**config.mk**
```make
export PLATFORM = asap7
export DESIGN_NAME = sqroot_seq_flat
export DESIGN_NICKNAME = d
export VERILOG_FILES = /design/src/rtl/sqroot_pkg.sv /design/src/rtl/sqroot_if.sv /design/src/rtl/sqroot_step.sv /design/src/rtl/sqroot_seq.sv /design/src/flat_wrapper.sv
export SDC_FILE = /design/constraint.sdc
export NUM_CORES = 1
export LEC_CHECK = 0
export BUFFER_PORTS_ARGS = -buffer_cell BUFx2_ASAP7_75t_R
export CAP_MARGIN = 30
export CORE_ASPECT_RATIO = 0.7
export CORE_MARGIN = 1.2
export CORE_UTILIZATION = 53
export CORNER = BC
export CTS_CLUSTER_DIAMETER = 8
export DETAILED_ROUTE_END_ITERATION = 10
export GPL_TIMING_DRIVEN = 0
export HOLD_SLACK_MARGIN = 5.0
export PLACE_DENSITY = 0.77
export SLEW_MARGIN = 20
export SYNTH_ARGS = -nofsm -noshare
export SYNTH_HDL_FRONTEND = slang
export SYNTH_HIERARCHICAL = 1
export SYNTH_MINIMUM_KEEP_SIZE = 0
export SYNTH_SLANG_ARGS = --single-unit
```
**constraint.sdc**
```tcl
# times in ps, capacitances in fF
create_clock -name clk -period 210 [get_ports clk]
set_input_delay 21 -clock clk [delete_from_list [all_inputs] [get_ports clk]]
set_output_delay 21 -clock clk [all_outputs]
set_load 2 [all_outputs]
```
**src/rtl/sqroot_pkg.sv**
```systemverilog
// Shared types and width helpers for the iterative square-root unit.
// Optional feature macro: SQROOT_REM_EN (adds the floor-remainder output).
package sqroot_pkg;

  typedef enum logic [1:0] {
    IDLE  = 2'd0,
    CALC  = 2'd1,
    ROUND = 2'd2,
    DONE  = 2'd3
  } state_t;

  localparam int NBITS_DEFAULT = 8;

  // Result carries one extra bit so round-to-nearest can reach 2^(nbits/2).
  function automatic int result_width(input int nbits);
    return nbits / 2 + 1;
  endfunction

  // Partial remainder never exceeds 2*root, plus headroom for the shifted-in digit pair.
  function automatic int rem_width(input int nbits);
    return nbits / 2 + 2;
  endfunction

  // Step counter runs nbits/2-1 down to 0.
  function automatic int step_cnt_width(input int nbits);
    return $clog2(nbits / 2);
  endfunction

endpackage

```
**src/rtl/sqroot_if.sv**
```systemverilog
// Operand/result handshake bundle for sqroot_seq.
// Optional feature macro: SQROOT_REM_EN (adds rem_out).
interface sqroot_if
  import sqroot_pkg::*;
#(
  parameter int NBITS = NBITS_DEFAULT
);
  localparam int RBITS = result_width(NBITS);

  logic             in_valid;
  logic             in_ready;
  logic [NBITS-1:0] arg;
  logic             roundup;
  logic             out_valid;
  logic             out_ready;
  logic [RBITS-1:0] sqroot;
`ifdef SQROOT_REM_EN
  logic [NBITS/2:0] rem_out;
`endif

`ifdef SQROOT_REM_EN
  modport master (output in_valid, arg, roundup, out_ready,
                  input  in_ready, out_valid, sqroot, rem_out);
  modport slave  (input  in_valid, arg, roundup, out_ready,
                  output in_ready, out_valid, sqroot, rem_out);
`else
  modport master (output in_valid, arg, roundup, out_ready,
                  input  in_ready, out_valid, sqroot);
  modport slave  (input  in_valid, arg, roundup, out_ready,
                  output in_ready, out_valid, sqroot);
`endif

endinterface

```
**src/rtl/sqroot_step.sv**
```systemverilog
// One digit step of the shift-and-subtract square root: brings in the next
// two operand bits and decides the next root bit.
module sqroot_step
  import sqroot_pkg::*;
#(
  parameter int NBITS = NBITS_DEFAULT
) (
  input  logic [NBITS/2+1:0] rem,
  input  logic [NBITS/2-1:0] root,
  input  logic [1:0]         bits,
  output logic [NBITS/2+1:0] rem_next,
  output logic [NBITS/2-1:0] root_next
);
  localparam int HALF = NBITS / 2;
  localparam int WREM = rem_width(NBITS);

  logic [WREM-1:0] shifted;
  logic [WREM-1:0] trial;

  // Top two remainder bits are zero before the shift, so truncation is lossless.
  always_comb begin
    shifted = WREM'({rem, bits});
    trial   = {root, 2'b01};
    if (shifted >= trial) begin
      rem_next  = shifted - trial;
      root_next = HALF'({root, 1'b1});
    end else begin
      rem_next  = shifted;
      root_next = HALF'({root, 1'b0});
    end
  end

endmodule

```
**src/rtl/sqroot_seq.sv**
```systemverilog
// Iterative NBITS-wide integer square root, one result bit per clock,
// floor or round-to-nearest, valid/ready on both sides.
// Optional feature macro: SQROOT_REM_EN (drives bus.rem_out with the floor remainder).
module sqroot_seq
  import sqroot_pkg::*;
#(
  parameter int NBITS = NBITS_DEFAULT
) (
  input  logic    clk,
  input  logic    rst,
  sqroot_if.slave bus
);
  localparam int HALF  = NBITS / 2;
  localparam int RBITS = result_width(NBITS);
  localparam int WREM  = rem_width(NBITS);
  localparam int CNT_W = step_cnt_width(NBITS);

  if ((NBITS % 2) != 0 || NBITS < 4) begin : g_bad_nbits
    $error("sqroot_seq: NBITS must be even and >= 4");
  end

  logic [1:0]       rst_pipe;
  logic             rst_int;
  state_t           state;
  logic [NBITS-1:0] arg_q;
  logic             roundup_q;
  logic [WREM-1:0]  rem_q;
  logic [HALF-1:0]  root_q;
  logic [CNT_W-1:0] cnt_q;
  logic             in_ready_q;
  logic             out_valid_q;
  logic [RBITS-1:0] sqroot_q;
  logic [WREM-1:0]  rem_next;
  logic [HALF-1:0]  root_next;
  logic             round_up;
`ifdef SQROOT_REM_EN
  logic [HALF:0]    rem_out_q;
`endif

  // Reset asserts immediately, releases two clocks after rst falls.
  always_ff @(posedge clk or posedge rst) begin
    if (rst) rst_pipe <= 2'b11;
    else     rst_pipe <= {rst_pipe[0], 1'b0};
  end
  assign rst_int = rst_pipe[1];

  sqroot_step #(.NBITS(NBITS)) u_step (
    .rem       (rem_q),
    .root      (root_q),
    .bits      (arg_q[NBITS-1:NBITS-2]),
    .rem_next  (rem_next),
    .root_next (root_next)
  );

  // Floor remainder above root means the true root is past r+0.5.
  assign round_up = roundup_q && (rem_q > {2'b00, root_q});

  // Control FSM and datapath registers.
  always_ff @(posedge clk or posedge rst_int) begin
    if (rst_int) begin
      state       <= IDLE;
      arg_q       <= '0;
      roundup_q   <= 1'b0;
      rem_q       <= '0;
      root_q      <= '0;
      cnt_q       <= '0;
      in_ready_q  <= 1'b1;
      out_valid_q <= 1'b0;
      sqroot_q    <= '0;
`ifdef SQROOT_REM_EN
      rem_out_q   <= '0;
`endif
    end else begin
      case (state)
        IDLE: begin
          if (bus.in_valid && in_ready_q) begin
            arg_q      <= bus.arg;
            roundup_q  <= bus.roundup;
            rem_q      <= '0;
            root_q     <= '0;
            cnt_q      <= CNT_W'(HALF - 1);
            in_ready_q <= 1'b0;
            state      <= CALC;
          end
        end
        CALC: begin
          rem_q  <= rem_next;
          root_q <= root_next;
          arg_q  <= {arg_q[NBITS-3:0], 2'b00};
          if (cnt_q == '0) state <= ROUND;
          else             cnt_q <= cnt_q - CNT_W'(1);
        end
        ROUND: begin
          sqroot_q    <= {1'b0, root_q} + {{HALF{1'b0}}, round_up};
`ifdef SQROOT_REM_EN
          rem_out_q   <= rem_q[HALF:0];
`endif
          out_valid_q <= 1'b1;
          state       <= DONE;
        end
        DONE: begin
          if (bus.out_ready) begin
            out_valid_q <= 1'b0;
            in_ready_q  <= 1'b1;
            state       <= IDLE;
          end
        end
        default: state <= IDLE;
      endcase
    end
  end

  assign bus.in_ready  = in_ready_q;
  assign bus.out_valid = out_valid_q;
  assign bus.sqroot    = sqroot_q;
`ifdef SQROOT_REM_EN
  assign bus.rem_out   = rem_out_q;
`endif

endmodule
```
**src/flat_wrapper.sv**
```systemverilog
// flat-port wrapper written by rule: the top's interface ports become plain ports
module sqroot_seq_flat import sqroot_pkg::*;
#(
  parameter int NBITS = NBITS_DEFAULT
)
  (clk, rst, bus_in_valid, bus_arg, bus_roundup, bus_out_ready, bus_in_ready, bus_out_valid, bus_sqroot);
  sqroot_if #(.NBITS(NBITS)) bus_i ();
  input  logic clk;
  input  logic rst;
  input wire logic [$bits(bus_i.in_valid)-1:0] bus_in_valid;
  input wire logic [$bits(bus_i.arg)-1:0] bus_arg;
  input wire logic [$bits(bus_i.roundup)-1:0] bus_roundup;
  input wire logic [$bits(bus_i.out_ready)-1:0] bus_out_ready;
  output wire logic [$bits(bus_i.in_ready)-1:0] bus_in_ready;
  output wire logic [$bits(bus_i.out_valid)-1:0] bus_out_valid;
  output wire logic [$bits(bus_i.sqroot)-1:0] bus_sqroot;
  assign bus_i.in_valid = bus_in_valid;
  assign bus_i.arg = bus_arg;
  assign bus_i.roundup = bus_roundup;
  assign bus_i.out_ready = bus_out_ready;
  assign bus_in_ready = bus_i.in_ready;
  assign bus_out_valid = bus_i.out_valid;
  assign bus_sqroot = bus_i.sqroot;
  sqroot_seq #(.NBITS(NBITS)) u_core (.clk(clk), .rst(rst), .bus(bus_i));
endmodule
```
==> results of run 1 <==
-- layout make-up --
cell class / count / area, sq um / area share [%]
timing repair buffer: 39 / 2.99 / 8.68
sequential: 32 / 12.1 / 35.2
tie: 33 / 1.44 / 4.19
clock buffer: 7 / 0.671 / 1.95
tap: 42 / 1.22 / 3.56
multi-input combinational: 115 / 13.1 / 38.0
inverter: 39 / 2.03 / 5.89
clock inverter: 1 / 0.0729 / 0.212
buffer: 9 / 0.802 / 2.33
-- critical path, delay by kind of cell (launching register included) --
family	cells	cell delay [ps]
AND/OR/NAND/NOR	2	36
buffers and inverters	2	16
adder cells (fa/ha/maj)	3	62
flip-flops	1	49
AO/OA/AOI/OAI	2	35
-- cells by family after synthesis --
family          Yosys count  synth area share [%]
buf+inv                  48                  9.77
simple gates             41                  13.5
xor+xnor                  8                  4.96
fa+ha+maj                 6                  3.08
flops                    32                  43.5
other cells               2                 0.313
compound gates           60                  24.9
-- layer usage --
| layer | track usage (%) | vias to the layer above | share of wire [%] |
|---|---|---|---|
| M4 | 2.66 | 15 | 12 |
| M7 | 0 | - | 0 |
| M3 | 12.9 | 126 | 47 |
| M2 | 15.9 | 1124 | 38 |
| M5 | 2.20 | 0 | 3.0 |
| M6 | 0 | 0 | 0 |
| M1 | - | 774 | - |
-- cells in the final DEF (no fill, tap or decap), drive strengths merged, types with 7 or more instances in the layout --
cell / count
BUF: 55
INV: 40
DFFASRHQN: 32
TIEHI: 32
NAND2: 18
AO21: 13
AO32: 11
AOI21: 10
OA21: 9
OA211: 9
AND2: 7
XNOR2: 7
AND3: 7
-- worst max-delay path by stage --
| stage | end | slack [ps] | depth (start not counted) |
|---|---|---|---|
| final | u_core/rem_q[5]$_DFFE_PP0P_ | -4 | 9 |
| after global routing | u_core/rem_q[5]$_DFFE_PP0P_ | -9 | 9 |
| after CTS | u_core/rem_q[5]$_DFFE_PP0P_ | -12 | 9 |
| after detailed placement | u_core/rem_q[5]$_DFFE_PP0P_ | -12 | 9 |
| after global placement | u_core/rem_q[5]$_DFFE_PP0P_ | -10 | 9 |
| after floorplan | u_core/rem_q[5]$_DFFE_PP0P_ | -6 | 9 |
-- state kept, by name, indices dropped and copies added, names as in the netlist --
register              count
u_core/root_q             4
u_core/rst_pipe           2
u_core/bus.out_valid      1
u_core/rem_q              6
u_core/cnt_q              2
u_core/bus.sqroot         5
u_core/roundup_q          1
u_core/bus.in_ready       1
u_core/state              2
u_core/arg_q              8
-- synth_stat cells, types with 6 or more instances --
cell type	n	area [sq um]
AND2x2	7	0.612
AO21x1	7	0.612
AO21x2	6	0.612
AO32x1	10	1.17
AOI21x1	10	1.17
DFFASRHQNx1	32	12.1
INVx1	30	1.31
NAND2x1	16	1.40
OA211x2	9	1.05
OA21x2	9	0.919
XNOR2x1	6	1.05
-- timing repair --
action / CTS / global route
setup endpoints to repair: 6 / 5
cloned: 0 / 0
gates resized for setup: 5 / 2
hold buffers: 9 / 1
hold endpoints to repair: 7 / 1
pin swaps: 6 / 4
setup buffers: 7 / 3
-- power by group --
group	leakage, nW	internal [mW]	switching (mW)
Sequential	3.65	0.360	0.0800
Clock	0.538	0.0725	0.0799
Combinational	12.9	0.549	0.517
Total	17.1	0.981	0.677
==> flow_summary_export.csv, run 1 <==
group,metric,value,unit
sta,fin_ws,-3.61,ps
routing,drt_iter0_drc,34,
power,cellLeakagePower,17.1,nW
cells_and_area,final_util,70.7,%
clock_tree,insertion_delay,38,ps
worst_hold_path,holdPathStages,3,
routing,m3_length,230,um
sta,hold_viol_final,0,
worst_hold_path,worst_hold_path.endpoint,"u_core/roundup_q$_DFFE_PP0P_",
critical_path,worstPathArrival,237,ps
die,coreArea,48.7,sq um
place,hpwlAfterDp,364,um
worst_hold_path,holdCritStartpoint,"bus_roundup",
routing,totalWireLength,493,um
sta,whs,7.80,ps
grt,grt-ovfl-total,0,
clock_tree,root_buffer,"BUFx2",
cells_and_area,antennaDiodeCount,0,
die,die_h,8.47,um
die,ioPinCount,20,
grt,first_global_vias,1771,
run_status,status,"finished, violations left",
die,std_cell_rows,21,
clock_tree,cts_sinks,32,
critical_path,setup.worst_path.start,"u_core/arg_q[6]$_DFFE_PP0P_",
routing,drc,0,
routing,ant_nets,0,
synth,ys_seq_elements,32,
cells_and_area,layout-drive-gt1-share,43.6,%
synth,synthArstFlopShare,100,%
synth,synth-seq-area-share,43.5,%
power,power,1.66,mW
sta,final-setup-viol-count,2,
power,power_per_cell_area,48200,nW/um^2
place,dpl.cell_count,289,
sta,final.period_utilization,102,%
worst_hold_path,hold_path_class,"in -> reg",
critical_path,required,234,ps
die,dieArea,93.8,sq um
sta,fmax,4680,MHz
routing,m2_length,189,um
clock_tree,cts-buffers-inserted,5,
place,place_congestion,0.512,
grt,grt_pass1_wl,812,um
synth,syn_avg_cell_area,0.142,sq um
routing,wl_m4,58,um
routing,vias_per_cell,6.43,
power,vdd_ir_drop_max,16.9,mV
synth,synth_area,27.9,sq um
flow_run,cap_violations,0,
critical_path,reg2reg_depth,9,
die,initial_core_util,57.3,%
critical_path,endpoint_kind,"register",
synth,ys_types,39,
clock_tree,h-tree-depth,2,
cells_and_area,syn2layout_area_growth,23.4,%
place,dp_slack,-12.4,ps
sta,maxSlewViolCount,0,
critical_path,cp-start-kind,"register",
critical_path,crit_type,"reg -> reg",
clock_tree,clk_path_buf_depth,2,
critical_path,critPathSlowestCell,"DFFASRHQNx1",
critical_path,timing.rr.end,"u_core/rem_q[5]$_DFFE_PP0P_",
critical_path,reg2reg_setup_slack,-4,ps
sta,setup_tns,-3.64,ps
sta,grt_setup_unrepaired,"true",
grt,grt.total_usage,6.86,%
routing,drtPass1Iterations,5,
cells_and_area,post-route-cell-area,34.4,sq um
grt,grt_max_degree,31,
critical_path,crit_fanout,3,
sta,worst_pin_slew,195,ps
critical_path,rr_startpoint,"u_core/arg_q[6]$_DFFE_PP0P_",
place,place_area,31.9,sq um
run_status,violations,"negative setup slack",
synth,synthFlopType,"DFFASRHQNx1",
routing,vias,2039,
critical_path,max_stage_delay,49,ps
clock_tree,clkTransAtPathRegs,23,ps
sta,worst_clock_skew,3.70,ps
cells_and_area,fin_cells,317,
synth,netlist_instances,197,
critical_path,path_cells,"INVx2, OR2x2, INVx2, FAx1, MAJx2, MAJx2, AND3x1, AO211x2, AO32x1",
die,die_w,11.1,um
sta,period_minus_slack,214,ps
sta,relSlewSlack,39.0,%
place,portBuffers,19,
routing,wire_per_inst,1.56,um
cells_and_area,nNetsFinal,288,
cells_and_area,nFillCells,257,
clock_tree,cts_tree,"done",
synth,synth_warnings,34,
Note: power is estimated with default switching activity, not from simulation.
==> run 2: changes to the inputs <==
- BUFFER_PORTS_ARGS: -buffer_cell BUFx2_ASAP7_75t_R -> not set
- CORE_UTILIZATION: 53 -> 60
- DONT_BUFFER_PORTS: not set -> 1
- PLACE_DENSITY: 0.77 -> 0.78
- clock period: 210 -> 240 ps (I/O delays scaled with it)
==> run 2 against run 1 <==
Compared with the run above: critical path depth stayed put; core utilization is 3.8 points higher; count of clock-buffer cells in the layout unchanged; the flow now finishes without violations; maximum frequency is 7.3% lower; clock skew is 0.66 ps lower; first-iteration DRC count increased by 32%; flip-flop and latch count is the same; cell count fell by 6.9%; critical path type unchanged; sequential power shrank 11%; design area fell by 5.3%; setup slack gained 13 ps; routed wire length decreased by 1.8%.
==> flow_summary_export.csv, run 2 (synthesis results as in run 1) <==
group,metric,value,unit
run_status,status,"complete, no violations",
place,dp_slack,14.2,ps
routing,vias_per_cell,6.56,
routing,m3_length,234,um
sta,worst_pin_slew,187,ps
place,place_congestion,0.540,
clock_tree,cts_tree,"done",
sta,worst_clock_skew,3.04,ps
routing,m2_length,187,um
cells_and_area,antennaDiodeCount,0,
sta,hold_viol_final,0,
place,portBuffers,0,
cells_and_area,post-route-cell-area,32.6,sq um
sta,setup_tns,0,ps
sta,period_minus_slack,231,ps
critical_path,worstPathArrival,255,ps
cells_and_area,layout-drive-gt1-share,36.5,%
critical_path,crit_fanout,3,
sta,maxSlewViolCount,0,
routing,ant_nets,0,
cells_and_area,nNetsFinal,269,
worst_hold_path,hold_path_class,"in -> reg",
power,vdd_ir_drop_max,11.7,mV
die,dieArea,85.5,sq um
routing,drc,0,
clock_tree,postCtsSetupBuffers,0,
routing,drt_iter0_drc,45,
critical_path,endpoint_kind,"register",
power,power,1.38,mW
cells_and_area,largest_reg_flops,8,
clock_tree,clkTransAtPathRegs,21,ps
clock_tree,h-tree-depth,2,
clock_tree,cts_sinks,32,
die,die_h,8.11,um
sta,fmax,4340,MHz
die,std_cell_rows,20,
place,hpwlAfterDp,361,um
place,place_area,30.4,sq um
power,cellLeakagePower,15.7,nW
grt,grt_max_degree,31,
critical_path,path_cells,"INVx1, OR2x2, INVx1, FAx1, MAJx2, MAJx2, AND3x1, AO211x2, AO32x1",
die,initial_core_util,63.8,%
cells_and_area,final_util,74.5,%
critical_path,crit_type,"reg -> reg",
routing,totalWireLength,484,um
die,ioPinCount,20,
cells_and_area,nFillCells,202,
clock_tree,insertion_delay,37,ps
clock_tree,root_buffer,"BUFx2",
grt,first_global_vias,1890,
routing,wire_per_inst,1.64,um
cells_and_area,regMostFlops,"u_core/arg_q",
flow_run,cap_violations,0,
die,die_w,10.6,um
routing,vias,1936,
critical_path,cp-start-kind,"register",
critical_path,critPathSlowestCell,"DFFASRHQNx1",
routing,wl_m4,44,um
grt,grt.total_usage,7.38,%
sta,final-setup-viol-count,0,
sta,relSlewSlack,41.5,%
clock_tree,cts-buffers-inserted,5,
cells_and_area,syn2layout_area_growth,16.8,%
sta,final.period_utilization,96.1,%
routing,top_layer_used,"M5",
routing,drtPass1Iterations,3,
clock_tree,clk_path_buf_depth,2,
critical_path,required,264,ps
grt,grt_pass1_wl,839,um
sta,grt_setup_unrepaired,"false",
cells_and_area,mostFrequentLayoutCells,"32 x DFFASRHQNx1, 32 x TIEHIx1, 30 x BUFx2, 30 x INVx1, 16 x NAND2x1",
sta,fin_ws,9.46,ps
die,coreArea,43.7,sq um
grt,grt-ovfl-total,0,
critical_path,max_stage_delay,48,ps
power,power_per_cell_area,42400,nW/um^2
==> run 2: changes by cell type in the layout (fill, tap and decap cells not counted), sizes merged <==
| cell | change |
|---|---|
| BUF | -19 |
| INV | -1 |
==> run 2: repair_timing <==
item | 4_1_cts | 5_1_grt
resized for setup | 0 | 0
hold endpoints to repair | 13 | 1
hold buffers | 19 | 1
==> run 2: where the power goes <==
part / internal (mW) / switching [mW]
Combinational: 0.429 / 0.433
Sequential: 0.315 / 0.0750
Clock: 0.0654 / 0.0659
==> run 2: worst max-delay path, delay by kind of cell, from the launching register on <==
family / cells / cell delay (ps)
adder cells (fa/ha/maj): 3 / 69
AO/OA/AOI/OAI: 2 / 35
buffers and inverters: 2 / 26
AND/OR/NAND/NOR: 2 / 39
flip-flops: 1 / 48
==> run 2: area by class of cell <==
class	instances	area [sq um]	area share [%]
buffer	9	0.802	2.46
clock buffer	7	0.714	2.19
inverter	39	1.92	5.90
multi-input combinational	115	13.0	39.8
sequential	32	12.1	37.2
tap	40	1.17	3.58
tie	33	1.44	4.43
timing repair buffer	20	1.46	4.47
==> run 2: path summary, 6_finish.rpt <==
path,slack [ps],depth (start not counted),startpoint,endpoint
min in group asynchronous,15,5,rst,u_core/rst_pipe[0]$_DFF_PP1_
hold reg to reg,32,1,u_core/rst_pipe[0]$_DFF_PP1_,u_core/rst_pipe[1]$_DFF_PP1_
setup reg to reg,9,9,u_core/arg_q[6]$_DFFE_PP0P_,u_core/rem_q[5]$_DFFE_PP0P_
setup / recovery,9,9,u_core/arg_q[6]$_DFFE_PP0P_,u_core/rem_q[5]$_DFFE_PP0P_
max in group asynchronous,100,0,u_core/rst_pipe[1]$_DFF_PP1_,u_core/bus.in_ready$_DFFE_PP1P_
hold / removal,8,3,bus_in_valid,u_core/state[0]$_DFFE_PP0P_
==> run 2: layer usage <==
| metal | up-vias | GRT usage (%) |
|---|---|---|
| M6 | 0 | 0 |
| M5 | 0 | 2.11 |
| M1 | 737 | - |
| M4 | 15 | 2.41 |
| M3 | 115 | 14.1 |
| M2 | 1069 | 17.6 |
| M7 | - | 0 |
==> run 2: metrics by stage <==
step	instances	hold WS [ps]
2_1_floorplan	228	14.3
3_3_place_gp	268	14.7
3_5_place_dp	268	15.4
4_1_cts	294	5.31
5_1_grt	295	6.98
6_report	295	8.22
